### config.mk
export PLATFORM = asap7
export DESIGN_NAME = alu_arbiter
export DESIGN_NICKNAME = d
export VERILOG_FILES = /design/src/rtl/alu_pkg.sv /design/src/rtl/alu32.sv /design/src/rtl/alu_arbiter.sv
export SDC_FILE = /design/constraint.sdc
export NUM_CORES = 1
export LEC_CHECK = 0
export BUFFER_PORTS_ARGS = -buffer_cell BUFx3_ASAP7_75t_R
export CAP_MARGIN = 20
export CORE_UTILIZATION = 55
export CORNER = TC
export DETAILED_ROUTE_END_ITERATION = 8
export GPL_TIMING_DRIVEN = 0
export PLACE_DENSITY = 0.77
export SYNTH_ARGS = -nofsm -noshare
export SYNTH_HDL_FRONTEND = slang
export SYNTH_SLANG_ARGS = --single-unit
### constraint.sdc
# times in ps, capacitances in fF
create_clock -name clk -period 1245 [get_ports clk]
set_clock_uncertainty 5 [all_clocks]
set_input_delay 249 -clock clk [delete_from_list [all_inputs] [get_ports clk]]
set_output_delay 249 -clock clk [all_outputs]
set_load 10 [all_outputs]
### src/rtl/alu_pkg.sv
// Shared widths, result-buffer state encoding and ALU32 mode constants.
package alu_pkg;

  localparam int unsigned WIDTH  = 32;
  localparam int unsigned MODE_W = 4;

  // Result buffer occupancy
  typedef enum logic {
    StEmpty = 1'b0,
    StFull  = 1'b1
  } buf_state_e;

  // ALU32 operation codes; unlisted codes produce zero
  localparam logic [MODE_W-1:0] ALU_PASSA = 4'd0;
  localparam logic [MODE_W-1:0] ALU_ADD   = 4'd1;
  localparam logic [MODE_W-1:0] ALU_SUB   = 4'd2;
  localparam logic [MODE_W-1:0] ALU_AND   = 4'd3;
  localparam logic [MODE_W-1:0] ALU_OR    = 4'd4;
  localparam logic [MODE_W-1:0] ALU_XOR   = 4'd5;
  localparam logic [MODE_W-1:0] ALU_SLL   = 4'd6;
  localparam logic [MODE_W-1:0] ALU_SRL   = 4'd7;
  localparam logic [MODE_W-1:0] ALU_SRA   = 4'd8;
  localparam logic [MODE_W-1:0] ALU_SLT   = 4'd9;
  localparam logic [MODE_W-1:0] ALU_SLTU  = 4'd10;

endpackage

### src/rtl/alu32.sv
// Purely combinational 32-bit ALU; arithmetic wraps modulo 2^32, no flags.
module alu32
  import alu_pkg::*;
(
  input  logic [WIDTH-1:0]  a_i,
  input  logic [WIDTH-1:0]  b_i,
  input  logic [MODE_W-1:0] mode_i,
  output logic [WIDTH-1:0]  x_o
);

  logic [4:0] shamt;
  assign shamt = b_i[4:0];

  // Decode the mode into a single result
  always_comb begin
    x_o = '0;
    case (mode_i)
      ALU_PASSA: x_o = a_i;
      ALU_ADD:   x_o = a_i + b_i;
      ALU_SUB:   x_o = a_i - b_i;
      ALU_AND:   x_o = a_i & b_i;
      ALU_OR:    x_o = a_i | b_i;
      ALU_XOR:   x_o = a_i ^ b_i;
      ALU_SLL:   x_o = a_i << shamt;
      ALU_SRL:   x_o = a_i >> shamt;
      ALU_SRA:   x_o = $unsigned($signed(a_i) >>> shamt);
      ALU_SLT:   x_o = {{(WIDTH-1){1'b0}}, $signed(a_i) < $signed(b_i)};
      ALU_SLTU:  x_o = {{(WIDTH-1){1'b0}}, a_i < b_i};
      default:   x_o = '0;
    endcase
  end

endmodule

### src/rtl/alu_arbiter.sv
// Round-robin sharing of one ALU32 between two requesters, with a one-entry
// registered result buffer that refills in the same cycle it drains.
module alu_arbiter
  import alu_pkg::*;
#(
  parameter int unsigned WIDTH  = alu_pkg::WIDTH,
  parameter int unsigned MODE_W = alu_pkg::MODE_W
) (
  input  logic              clk,
  input  logic              rst_n,
  input  logic [1:0]        req_valid,
  output logic [1:0]        req_ready,
  input  logic [WIDTH-1:0]  req0_a,
  input  logic [WIDTH-1:0]  req0_b,
  input  logic [MODE_W-1:0] req0_mode,
  input  logic [WIDTH-1:0]  req1_a,
  input  logic [WIDTH-1:0]  req1_b,
  input  logic [MODE_W-1:0] req1_mode,
  output logic              rsp_valid,
  input  logic              rsp_ready,
  output logic              rsp_id,
  output logic [WIDTH-1:0]  rsp_x
);

  buf_state_e        state_q, state_d;
  logic              prio_q, prio_d;
  logic              id_q, id_d;
  logic [WIDTH-1:0]  x_q, x_d;

  logic [1:0]        grant;
  logic              can_accept;
  logic              accept;
  logic [WIDTH-1:0]  alu_a, alu_b, alu_x;
  logic [MODE_W-1:0] alu_mode;

  // Grant: a lone requester wins outright, contention goes to prio_q
  always_comb begin
    grant = req_valid;
    if (req_valid == 2'b11) begin
      grant = prio_q ? 2'b10 : 2'b01;
    end
  end

  // Gate with rst_n so ready is low for the whole reset assertion
  assign can_accept = (state_q == StEmpty) || rsp_ready;
  assign req_ready  = grant & {2{can_accept & rst_n}};
  assign accept     = |(req_valid & req_ready);

  // Operand mux; requester 0 is presented when idle and simply ignored
  always_comb begin
    alu_a    = req0_a;
    alu_b    = req0_b;
    alu_mode = req0_mode;
    if (grant[1]) begin
      alu_a    = req1_a;
      alu_b    = req1_b;
      alu_mode = req1_mode;
    end
  end

  alu32 u_alu32 (
    .a_i    (alu_a),
    .b_i    (alu_b),
    .mode_i (alu_mode),
    .x_o    (alu_x)
  );

  // Buffer FSM and priority next-state; drained entries keep stale payload
  always_comb begin
    state_d = state_q;
    prio_d  = prio_q;
    id_d    = id_q;
    x_d     = x_q;
    if (accept) begin
      state_d = StFull;
      x_d     = alu_x;
      id_d    = grant[1];
      prio_d  = ~grant[1];
    end else if ((state_q == StFull) && rsp_ready) begin
      state_d = StEmpty;
    end
  end

  // State registers
  always_ff @(posedge clk or negedge rst_n) begin
    if (!rst_n) begin
      state_q <= StEmpty;
      prio_q  <= 1'b0;
      id_q    <= 1'b0;
      x_q     <= '0;
    end else begin
      state_q <= state_d;
      prio_q  <= prio_d;
      id_q    <= id_d;
      x_q     <= x_d;
    end
  end

  assign rsp_valid = (state_q == StFull);
  assign rsp_id    = id_q;
  assign rsp_x     = x_q;

endmodule

# ---- After elaboration in Yosys (flattened, before gate mapping)
# Cells that the tools add are included.
dict set report totals {
  register_bits 35
  in_bits 141
  output_inout_bits 36
}
dict set report op_classes {
  add_sub_neg 2
  order_cmp 2
  n_eq_ne 11
  shift 3
  mux 8
  n_bitwise 8
  n_reduce_logical 5
}
# operator count
set ops {}
lappend ops {{$pmux 32 s11} 1}
lappend ops {{$lt 32x32->1} 2}
lappend ops {{$mux 32} 2}
lappend ops {{$add 32x32->32} 1}
lappend ops {{$and 32x32->32} 1}
lappend ops {{$or 32x32->32} 1}
lappend ops {{$shl 32x5->32} 1}
lappend ops {{$shr 32x5->32} 1}
lappend ops {{$sshr 32x5->32} 1}
lappend ops {{$sub 32x32->32} 1}
lappend ops {{$xor 32x32->32} 1}
lappend ops {{$eq 4x3->1 const B} 4}
lappend ops {{$eq 4x4->1 const B} 3}
lappend ops {{$eq 4x2->1 const B} 2}
lappend ops {{$and 2x2->2} 2}
lappend ops {{$eq 4x1->1 const B} 1}
lappend ops {{$logic_not 4->1} 1}
lappend ops {{$mux 2} 2}
lappend ops {{$mux 4} 1}
lappend ops {{$eq 2x2->1 const B} 1}
lappend ops {{$mux 1} 2}
lappend ops {{$not 1->1} 2}
lappend ops {{$reduce_bool 2->1} 1}
lappend ops {{$reduce_or 2->1} 1}
lappend ops {{other kinds (3)} 3}

# ---- Longest topological paths before layout
# Gate-level depths: netlist of run 1.
dict set report logic_depth {
  ltp_word 7
  ltp_mapped 19
  mapped_depth_nobuf 14
}

# ---- Cells and area by module
# A second synthesis of run 1 with hierarchy kept.
dict set report unflattened {
  hier_cells 1814
  area_unflattened_um2 189.919
}
# module instances cells_per_inst area_per_inst_um2 seq_area_each_um2
set by_module_without_submodules {}
lappend by_module_without_submodules {alu32 1 1492 149.999 0.000}
lappend by_module_without_submodules {alu_arbiter 1 322 39.920 13.268}

# ---- Worst setup path before layout of run 1
# No wires, ideal clock.
dict set report synth_timing {
  path_kind {input port to flip-flop}
  startpoint {in req_valid[1]}
  endpoint {reg x_q[22] (netlist: rsp_x[22])}
  setup_ps 19.8
  arrival_ps 749.4
  required_time_ps 1220.2
  setup_slack_ps 470.8
  path_stages 17
  cell_sequence {BUFx6f > INVx4 > OR3x1 > AND2x2 > INVx1 > BUFx3 > BUFx3 > BUFx3 > FAx1 > OA211x2 > OA211x2 > OR4x1 > AOI21x1 > OA211x2 > XNOR2x2 > OAI22x1 > OA22x2}
}
dict set report synth_via {
  elab_chain_len 5
}
# element line_no
set synth_lines {}
lappend synth_lines {{from (decl)} alu_arbiter.sv:11} ;# input logic [1:0] req_valid,
lappend synth_lines {{$eq 2x2->1} alu_arbiter.sv:39} ;# if (req_valid == 2'b11) begin
lappend synth_lines {{$mux 2} alu_arbiter.sv:39}
lappend synth_lines {{$mux 32 (tied with other cells)} alu_arbiter.sv:54} ;# if (grant[1]) begin
lappend synth_lines {{$sub 32x32->32 (tied with other cells)} alu32.sv:20} ;# ALU_SUB: x_o = a_i - b_i;
lappend synth_lines {{$pmux 32 s11 / $reduce_or 2->1 (equally long branches)} {alu32.sv:17, alu_arbiter.sv:47}}
lappend synth_lines {{to (signal assigned)} alu_arbiter.sv:90} ;# x_q <= '0;
lappend synth_lines {{to (signal assigned)} alu_arbiter.sv:95} ;# x_q <= x_d;
lappend synth_lines {{to (decl)} alu_arbiter.sv:28} ;# logic [WIDTH-1:0] x_q, x_d;
# Parallel ways exist; a longest one is shown, timed or not.
# A chain may end at the register's enable or synchronous reset.

# ---- Worst setup path after layout of run 1
dict set report layout_timing {
  startpoint {in req_valid[0]}
  endpoint {reg x_q[22] (netlist: rsp_x[22])}
}
# Same word-level chain as after synthesis.

==> out/results.txt, run 1 <==
For this run the aggregate overflow at the end of global routing stands at 0. The slew at the pin with the worst max-slew slack is 106 ps, and the cell area after synthesis is 213 um2. The first global-routing pass estimated 12,900 um of wire. For the final sum of negative setup slack, the log shows 0 ps.

The total of hold buffers inserted after clock tree synthesis came out at 0. The kind of critical path is primary input to register. The area growth from synthesis to layout is 10.1%.

Part of the Yosys area used for sequential elements: 6.22%. In this run the core area contains 72 standard-cell rows. Counting distinct cell types in the post-synthesis netlist gives 50. The tools report the synthesized instance count as 2,013.

The tools report the warning count from the yosys run as 1. The worst path uses 67.7% of the clock period. The power share of the clock group is 2.7%, and the DRC marker count from the first detailed-route iteration is 993. The smallest clock period supported by the final layout is computed as 843 ps. Number of buffers inserted to repair setup after CTS: 0. The tools report the overall die area as 470 um2. In the routed design, unresolved DRC markers number 0.

The initial utilization of the core area, before any placement, comes to 55.8%. Critical path capture point type: a register. Clock-pin slew was measured on the worst setup and hold paths at 19 ps. The net count of the finished layout is 2,372. The via count of the first global-routing pass was 20.3k; the arrival time reported for the critical path endpoint was 875 ps. The number of gates given a new drive strength after cts came out at 0. The most critical setup path has its endpoint at rsp_x[22]. Across the VDD grid, the largest voltage drop is 1100 uV. In the final layout, the share of cells above drive strength 1 is 46.7%. The final count of hold timing violations was 0. The net switching fraction of the power was 53.6%. The cell sitting at the root of the clock tree is a BUFx4. The tools report the relative slew slack as 66.8%. Detailed placement finished with a half-perimeter wire length of 7730 um.

The post-route antenna net violation count was 0. The largest fanout on the critical path came out at 10. At the end of routability-driven placement, the weighted congestion stood at 0.768.

Counting along the longest clock path gives a buffer depth of 2. The logs give 1.19 GHz for the maximum achievable frequency and 37 for the largest net degree at the start of global routing. The first detailed-routing pass took 8 iterations. The run gives 0 as the total of max-cap violations. TritonCTS built the clock tree.

The predominant post-synthesis flop cell is DFFASRHQNx1. Worst path setup slack after routing: 402 ps. The die is 21.7 um tall. The most critical setup path has its startpoint at req_valid[0]. The worst hold path class was register to register. The post-synthesis adder-cell area fraction works out to 2.65%.

The worst reg-to-reg path cell count was 16. The worst-case register-to-register setup slack was 507 ps; the xor-xnor portion of the synthesized cell area was 7.83%. The clock sink count was 35; the floorplan die width was 21.7 um. Combinational logic burns 88.3% of the power. The sum of routed wire length over all layers is 9370 um. The detail-routed via count per cell was 10.3. For the setup violation total in the final timing report, the log shows 0.

Dividing the detail-routed wire length by the instance count gives 3.95 um. The worst slack at placement is 367 ps. Setup repair after global routing left no endpoint under its margin. The run finished with clean final reports. The analysis attributes to cell leakage a power of 187 nW. The quantity of I/O buffers inserted on ports was 175.

Ranked by total cell area, the synthesized netlist is headed by AO21x1 (12%), AND2x2 (6.7%), DFFASRHQNx1 (6.2%), OA21x2 (6.1%), OA211x2 (6.0%). At the later pin of the worst-skew pair, clock insertion delay measures 54 ps. Data on the critical path is required at its endpoint by 1277 ps.

The floorplan step defined a core boundary enclosing 382 um2. Global routing consumed, over all layers together, 22.6% of the routing resources. In this run the critical register-to-register path is captured at rsp_x[22]. The worst register-to-register path begins at prio_q. The critical path launch point type is a primary input. Registers are responsible for 9.1% of the overall power. The tools report the number of max-slew violations in the final report as 0. The largest total area in the synthesized netlist belongs to AO21x1. 0 antenna diodes ended up in the layout.

The via count of the routed design is 24.3k. Combinational family with the most area after synthesis: compound AO/OA/AOI/OAI gates. CTS built an H-tree with a depth of 2.

The synthesized design contains 35 register bits. The top cell type by area accounts for 11.5% of the synthesized area. For this design the top-level I/O count stands at 177. The internal power of the cells totals 0.307 mW. In this run the power spent charging and discharging nets is 0.355 mW.

After layout, the design draws a total of 0.662 mW. The synthesized netlist devotes 45.0% of its cell area to compound gates. The total power divided by cell area came out at 2820 nW/um2. The total CTS buffers came out at 5.

The share of flip-flops with an asynchronous set or reset after synthesis works out to 100%. After Yosys synthesis, and, or, nand and nor cells account for 29.4% of the synthesized area. The average instance in the mapped netlist occupies 0.106 um2.
## cell usage after synthesis (2+ instances only)
library cell and instances:
AND2x2 164, AND3x1 136, AND4x1 54, AND5x1 5
AO211x2 2, AO21x1 281, AO221x1 79, AO222x2 3
AO22x1 39, AO31x2 4, AO32x1 45, AOI211x1 17
AOI21x1 61, AOI221x1 4, AOI22x1 6, BUFx2 154
BUFx3 18, BUFx6f 4, DFFASRHQNx1 35, FAx1 2
INVx1 115, MAJx2 40, NAND2x1 68, NAND2x2 2
NAND3x1 4, NOR2x1 63, NOR3x1 7, OA211x2 110
OA21x2 128, OA221x2 2, OA22x2 16, OA31x2 4
OA33x2 11, OAI21x1 24, OAI22x1 9, OR2x2 88
OR3x1 64, OR4x1 27, OR5x1 6, XNOR2x2 56
XOR2x2 47
## worst min path at each step
| stage | end | from | slack (ps) | cells after the start |
|---|---|---|---|---|
| final | rsp_x[29] | rsp_x[29] | 52 | 1 |
| after global routing | rsp_x[29] | rsp_x[29] | 55 | 1 |
| after CTS | rsp_x[29] | rsp_x[29] | 52 | 1 |
| after detailed placement | rsp_x[29] | rsp_x[29] | 52 | 1 |
| after global placement | rsp_id | rsp_id | 52 | 1 |
| after floorplan | rsp_id | rsp_id | 50 | 1 |
## power by group through the flow
stage | clock network [mW] | logic, mW | registers, mW
2_1_floorplan | 0 | 0.447 | 0.0599
3_3_place_gp | 0 | 0.563 | 0.0607
3_5_place_dp | 0 | 0.566 | 0.0610
4_1_cts | 0.0177 | 0.567 | 0.0600
5_1_grt | 0.0187 | 0.590 | 0.0607
6_report | 0.0176 | 0.585 | 0.0600
## logic make-up (layout without fill, tap and decap cells)
group / count (synthesis) / after routing
AOI/OAI and AO/OA: 848 / 848
and+or+nand+nor: 689 / 689
buffers and inverters: 294 / 475
xor gates and xnor gates: 104 / 104
adders and majority gates: 42 / 42
DFF: 35 / 35
other: 1 / 35
## state kept, by name (all words and copies together), names as in the netlist
signal / cells
rsp_x: 32
prio_q: 1
rsp_id: 1
rsp_valid: 1
## stage by stage
| stage | util, % | instance area [um2] | std cells | hold WS, ps |
|---|---|---|---|---|
| 3_5_place_dp | 61.3 | 234 | 2366 | 52.4 |
| 6_report | 61.4 | 235 | 2372 | 52.0 |
| 4_1_cts | 61.4 | 235 | 2372 | 51.8 |
| 2_1_floorplan | - | 215 | 2047 | 50.1 |
| 5_1_grt | 61.4 | 235 | 2372 | 54.9 |
| 3_3_place_gp | 61.3 | 234 | 2366 | 51.8 |
## area by class of cell
class | instances | area [um2]
timing repair buffer | 175 | 15.3
tie | 35 | 1.53
multi-input combinational | 1683 | 181
inverter | 116 | 5.12
clock buffer | 6 | 0.583
sequential | 35 | 13.3
tap | 144 | 4.20
fill | 2189 | 147
buffer | 178 | 13.8
## placed cells by master, fill, tap and decap left out, types with 6 or more instances in the layout
| cell | instances |
|---|---|
| AND2x2 | 164 |
| AND3x1 | 136 |
| AND4x1 | 54 |
| AO21x1 | 281 |
| AO221x1 | 79 |
| AO22x1 | 39 |
| AO32x1 | 45 |
| AOI211x1 | 17 |
| AOI21x1 | 61 |
| AOI22x1 | 6 |
| BUFx2 | 155 |
| BUFx3 | 193 |
| DFFASRHQNx1 | 35 |
| INVx1 | 115 |
| MAJx2 | 40 |
| NAND2x1 | 68 |
| NOR2x1 | 63 |
| NOR3x1 | 7 |
| OA211x2 | 110 |
| OA21x2 | 128 |
| OA22x2 | 16 |
| OA33x2 | 11 |
| OAI21x1 | 24 |
| OAI22x1 | 9 |
| OR2x2 | 88 |
| OR3x1 | 64 |
| OR4x1 | 27 |
| OR5x1 | 6 |
| TIEHIx1 | 35 |
| XNOR2x2 | 56 |
| XOR2x2 | 47 |
## per-layer routing
metal / vias up / GRT usage (%) / part of all wire (%) / wire [um]
M1: 7944 / - / - / -
M2: 12105 / 46.2 / 26 / 2400
M3: 3586 / 40.2 / 41 / 3870
M4: 628 / 15.4 / 25 / 2320
M5: 65 / 10.0 / 7.9 / 740
M6: 0 / 0 / 0.50 / 47
M7: - / 0.0474 / 0 / 0
## critical path, cell delays in order
cell and delay [ps]:
BUFx3 23, AND2x4 28, OR3x1 53, AND2x2 37
INVx1 38, BUFx3 42, BUFx3 34, BUFx3 36
FAx1 34, OA211x2 56, OA211x2 43, OR4x1 49
AOI21x1 25, OA211x2 40, XNOR2x2 38, OAI22x1 12
OA22x2 25
No activity file was read; power rests on OpenSTA's default activity.
==> run 2: changes to the inputs <==
Settings changed: PLACE_DENSITY 0.77 to 0.8.
Clock period 1245 ps to 720 ps, I/O delays scaled along.
==> out/results.txt, run 2 (synthesized netlist as in run 1, its figures left out) <==
The run finished with clean final reports. In this run the power density over the cells is 4920 nW/um2. Summed over all nets, wire length on M4 after detailed routing comes to 2280 um.

The logs give 35 for the clock sink count and 0 for the post-route antenna net violation count. The net switching fraction of the power was 53.1%; the signed area change from the synthesized netlist to the final layout was 10.4%. Of the total power, the clock network draws 3.7%. The share of total power dissipated in combinational logic is 87.5%. 177 I/O pins were placed.

After detailed routing, the average wire length per cell comes to 3.87 um. The tools report the critical path launch point type as a primary input. The placed instances occupy a cell area of 234 um2.

For this design the total switching power over the nets is 0.615 mW. The logs give 0 for the total inserted antenna cells and 382 um2 for the core region area. The run gives 235 um2 as the area of all placed cells without fillers. The library cells used most frequently in the layout, excluding fill and tap cells, are AO21x1 (281), BUFx3 (194), AND2x2 (164).

The final count of hold timing violations was 0; the largest stage delay on the critical path was 47 ps. For the clock latency of the later-clocked register in the worst-skew pair, the log shows 55 ps. Among the stages of the critical path, the cell type that occurs most often is AO21x1. The share of total power dissipated in sequential elements is 8.8%.

After floorplanning, the core was divided into 72 placement rows. The tools report the overall die area as 470 um2. The slowest stage of the critical path belongs to the cell BUFx2. The logs give 24.6k for the via count of the routed design and 0 for the number of max-slew violations in the final report. The register with the most flip-flops in the layout has 32 of them.

The logs give 64.9% for the relative slew slack and 0 for the total of hold buffers inserted after clock tree synthesis. For the cell-internal power, the log shows 0.542 mW. The cell sitting at the root of the clock tree is a BUFx4. Once the floorplan was initialized, standard cells occupied 55.8% of the core. The clock passes through at most 2 buffers. After detailed routing, the number of vias per cell comes to 10.4. The wire length of the first global-routing pass was 12,700 um; the setup violation total in the final timing report was 0. In the routed design, unresolved DRC markers number 0. The run gives 5 as the total CTS buffers.

On the critical path the largest part of the delay comes from compound AO/OA/AOI/OAI gates. Setup repair after global routing left no endpoint under its margin. Traced cell by cell, the critical path runs through BUFx6f, INVx4, AO21x1, BUFx6f, BUFx2, BUFx3, BUFx2, AND3x1, NOR2x1, FAx1, AND3x1, OA22x2, AO221x1, AO21x1, AO21x1, AO21x1, AOI211x1, AO21x1, OA33x2. The logs give 935 for the DRC marker count from the first detailed-route iteration and 3710 um for the routed length on M3. The global placer's final weighted congestion was 0.765; the leakage power was 188 nW.

The fraction of the cycle the final worst path needs was 99.9%; the global routing usage summed across all routing layers was 22.1%. TritonCTS built the clock tree. For the sum of routed wire length over all layers, the log shows 9190 um. The worst path needs 719 ps of the cycle, external delays included. Critical path capture point type: a register. The floorplan step set the die height to 21.7 um. The completed layout was analyzed and its total power is 1.16 mW.

The die is 21.7 um wide. The run gives 2220 uV as the maximum vdd drop. At the end of the flow, the number of nets in the layout was 2,373. The first-pass iteration count of the detailed router came out at 6.

The arrival time reported for the critical path endpoint was 763 ps; the largest net degree at the start of global routing was 37. For this run, the number of standard cells in the final layout without fillers is 2,375. The tools report the via count of the first global-routing pass as 20.2k. The total of max-cap violations is 0, and the maximum level of the CTS H-tree is 2. Port buffering added 175 buffers.

After clock tree synthesis, the clock-pin slew on the worst setup and hold paths is 21 ps. For this run, the top clock speed supported by timing is 1.39 GHz. The number of buffers and inverters on the critical path is 6. After detailed routing, the wire length on M2 is 2340 um. The largest fanout on the critical path came out at 10. Of the cells placed in the final design, the portion with a size suffix greater than 1 is 46.8%.

Counting tap cells, the placed design contains a total of 2,366 instances. Leaving out fill and tap cells, the most frequent cell in the layout is AO21x1. Detailed placement finished with a half-perimeter wire length of 7630 um. The kind of critical path is primary input to register. The total overflow left after global routing is 0. For the worst setup path, the data required time is 764 ps.

Worst hold path class: register to register. At the pin with the least slew margin, the transition time is 112 ps.
## run 2: worst paths after layout
| path | endpoint | cells after the start | slack [ps] | from |
|---|---|---|---|---|
| setup / recovery | rsp_x[30] | 19 | 0.9 | req_valid[1] |
| hold / removal | rsp_x[29] | 1 | 52 | rsp_x[29] |
| setup reg to reg | rsp_x[30] | 18 | 24 | prio_q |
| hold reg to reg | rsp_x[29] | 1 | 52 | rsp_x[29] |
| max in group asynchronous | rsp_id | 1 | 587 | rst_n |
| min in group asynchronous | rsp_x[2] | 1 | 90 | rst_n |
## run 2: worst register-to-register path: cells and delay by family (launching register included)
family,cells,stage delay [ps]
buffers and inverters,4,144
and+or+nand+nor,5,164
adders and majority gates,1,44
DFF,1,62
AOI/OAI and AO/OA,8,272
## run 2: final cells by class
class                   count  area (um2)
tie cells                  35        1.53
clock inverters             1      0.0729
multi-input cells        1683         181
plain buffers             178        13.8
well taps                 144        4.20
inverters                 116        5.13
clock buffers               7       0.889
flip-flops and latches     35        13.3
fillers                  2131         147
repair buffers            176        15.5
## run 2: timing repair
item,in CTS,in global routing
setup buffers,0,1
endpoints found under the setup margin,0,2
gates resized for setup,0,2
## run 2: per-layer routing
| metal | GRT usage, % | part of all wire, % |
|---|---|---|
| M2 | 45.8 | 26 |
| M3 | 38.8 | 40 |
| M4 | 14.3 | 25 |
| M5 | 9.50 | 7.9 |
| M6 | 0.724 | 1.0 |
| M7 | 0.830 | 0.41 |
## run 2: power groups by stage
stage | registers [mW] | clock network [mW] | logic (mW)
4_1_cts | 0.104 | 0.0431 | 0.978
3_5_place_dp | 0.105 | 0 | 0.977
6_report | 0.102 | 0.0425 | 1.01
5_1_grt | 0.103 | 0.0446 | 1.02
3_3_place_gp | 0.105 | 0 | 0.970
2_1_floorplan | 0.104 | 0 | 0.773
## run 2: through the flow
stage / setup slack [ps] / setup TNS (ps) / hold WS (ps) / util, %
CTS: 11.9 / 0 / 52.3 / 61.5
finish: 0.879 / 0 / 51.5 / 61.6
global placement: -38.9 / -168 / 51.9 / 61.3
detailed placement: -40.5 / -191 / 52.8 / 61.3
floorplan: 50.8 / 0 / 50.1 / -
global route: 1.00 / 0 / 54.7 / 61.6
==> run 3: changes to the inputs <==
Settings changed: GPL_TIMING_DRIVEN 0 to default.
==> out/results.txt, run 3 (synthesized netlist as in run 1, its figures left out) <==
The most frequent standard cell in the layout excluding fill and tap cells was AO21x1. The first detailed-routing pass took 6 iterations. In the final timing run, aggregate negative setup slack is 0 ps.

Leaving out fill and tap cells, the most frequent cells in the layout are AO21x1 (278), BUFx3 (209), AND2x2 (164). The logs give 0 for the number of gates given a new drive strength after cts and 0 for the total inserted antenna cells. The floorplan die width was 21.7 um. Measured along the y axis, the die boundary spans 21.7 um. The mean routed wirelength per cell came out at 3.60 um. The largest net degree at the start of global routing is 123, and the clock sink count is 35.

The run gives 0 as the number of remaining DRC errors. The global routing usage summed across all routing layers is 19.4%. Ratio of cells with drive above 1 in the final layout: 43.5%. In this run the remaining antenna-violating nets after routing total 0. The number of flip-flops under the largest register name is 32, and the total CTS buffers is 5. For this design the ratio of total power to cell area is 4930 nW/um2.

After clock tree synthesis, the clock-pin slew on the worst setup and hold paths is 22 ps. The I/O pin count is 177. Endpoint of the lowest-slack register-to-register path: rsp_x[13]. The first global-routing pass estimated 11,400 um of wire.

The worst-case register-to-register setup slack is 75 ps, and the largest fanout on the critical path is 77. The run gives 18.7k as the via count of the first global-routing pass. For this block, the routed nets add up to 8050 um of wire. For this run the aggregate overflow at the end of global routing stands at 0.

Row generation in the floorplan step produced 72 rows. After layout, the worst path uses 90.4% of the clock period. The largest single stage delay on the critical path is 69 ps. Measured in cells, the most critical reg-to-reg path has a length of 11. Maximum vdd drop: 1870 uV. For this design, the CTS-stage hold fixing added 0 buffers.

Setup violations remaining at the end of the flow were counted as 0. The first routing iteration left 1,077 violations. At the pin with the least slew margin, the transition time is 291 ps. The critical path starts at req_valid[1]. The leakage power is 179 nW. The longest clock path from root to sink contains 2 buffers. The startpoint of the worst-slack reg-to-reg timing path is prio_q.

The power consumption is 1.11 mW. The total of max-cap violations is 0. The initial standard-cell utilization of the core was 55.8%.

TritonCTS built the clock tree. The setup path with the least slack is of type primary input to register. STA puts the critical path data required time at 766 ps.

The tools report the critical path launch point type as a primary input. The core region area was 382 um2; the worst hold-check slack was 52.5 ps. The detail-routed via count per cell was 10.2; the number of buffers inserted to repair setup after CTS was 0. For the relative slew slack, the log shows 8.93%. The worst setup path is captured at a register.

Input and output buffers added on the ports amount to 176. Following the worst setup path forward leads to its endpoint at rsp_x[13]. The number of max-slew violations in the final report was 0. The run finished with clean final reports. Worst hold path class: register to register. The detailed router placed 22.7k vias in this run. The slowest stage cell on the critical path is AO21x1. Data on the critical path arrives at its endpoint at 697 ps. The global placer's final weighted congestion is 0.723.

The critical path goes through BUFx3, INVx4, AO21x2, BUFx10, AO21x1, OA21x2, OA211x2, AO21x1, OR2x2, OA211x2, OR5x1, AO221x1, OA21x2. The H-tree was split into 2 levels. The tree is rooted in a BUFx4.

Once detailed placement completed, the half-perimeter wirelength came to 6490 um. Setup repair after global routing left no endpoint under its margin. In the final design database the tool counted 2,237 nets. For this run, the top clock speed supported by timing is 1.54 GHz. The clock period could shrink to 651 ps. The clock latency of the later-clocked register in the worst-skew pair was 59 ps; the cell depth of the worst min-delay path was 1. The final count of hold timing violations is 0, and the signed area change from the synthesized netlist to the final layout is 5.87%. The floorplan step defined a die boundary enclosing 470 um2.
run 3: area by class of cell:
type | count | area [um2]
clock buffer | 7 | 0.889
fill | 2078 | 156
inverter | 116 | 5.13
multi-input combinational | 1683 | 181
sequential | 35 | 13.3
tap | 144 | 4.20
tie | 35 | 1.53
timing repair buffer | 218 | 19.7
run 3: worst min-delay path by stage:
stage / from / endpoint / slack [ps]
after floorplan: rsp_id / rsp_id / 50
after global placement: rsp_x[29] / rsp_x[29] / 52
after detailed placement: rsp_x[29] / rsp_x[29] / 53
after CTS: rsp_x[29] / rsp_x[29] / 52
after global routing: rsp_x[29] / rsp_x[29] / 55
final: rsp_id / rsp_id / 52
run 3: through the flow:
step           worst slack (ps)  cells  cell area (um2)  util (%)
2_1_floorplan              50.8   2047              215         -
3_3_place_gp               51.8   2231              225      58.8
3_5_place_dp               41.4   2231              225      58.8
4_1_cts                     101   2238              226      59.1
5_1_grt                    84.7   2238              226      59.1
6_report                   69.0   2238              226      59.1
run 3: per-layer routing:
layer  up-vias  track usage (%)  wire [um]
M1        7675                -          -
M2       11321             43.3       2160
M3        3210             34.1       3340
M4         467             13.1       2090
M5          66             4.80        393
M6           0            0.843         70
M7           -                0          0
run 3: power by group:
part	internal, mW	switching, mW	leakage [nW]
sequential	0.0928	0.0110	6.38
clock	0.0230	0.0216	1.14
combinational	0.405	0.559	171
run 3: worst max-delay path: cells and delay by family:
| kind | cells | cell delay, ps |
|---|---|---|
| AOI/OAI and AO/OA | 8 | 326 |
| buffers and inverters | 3 | 86 |
| and+or+nand+nor | 2 | 80 |
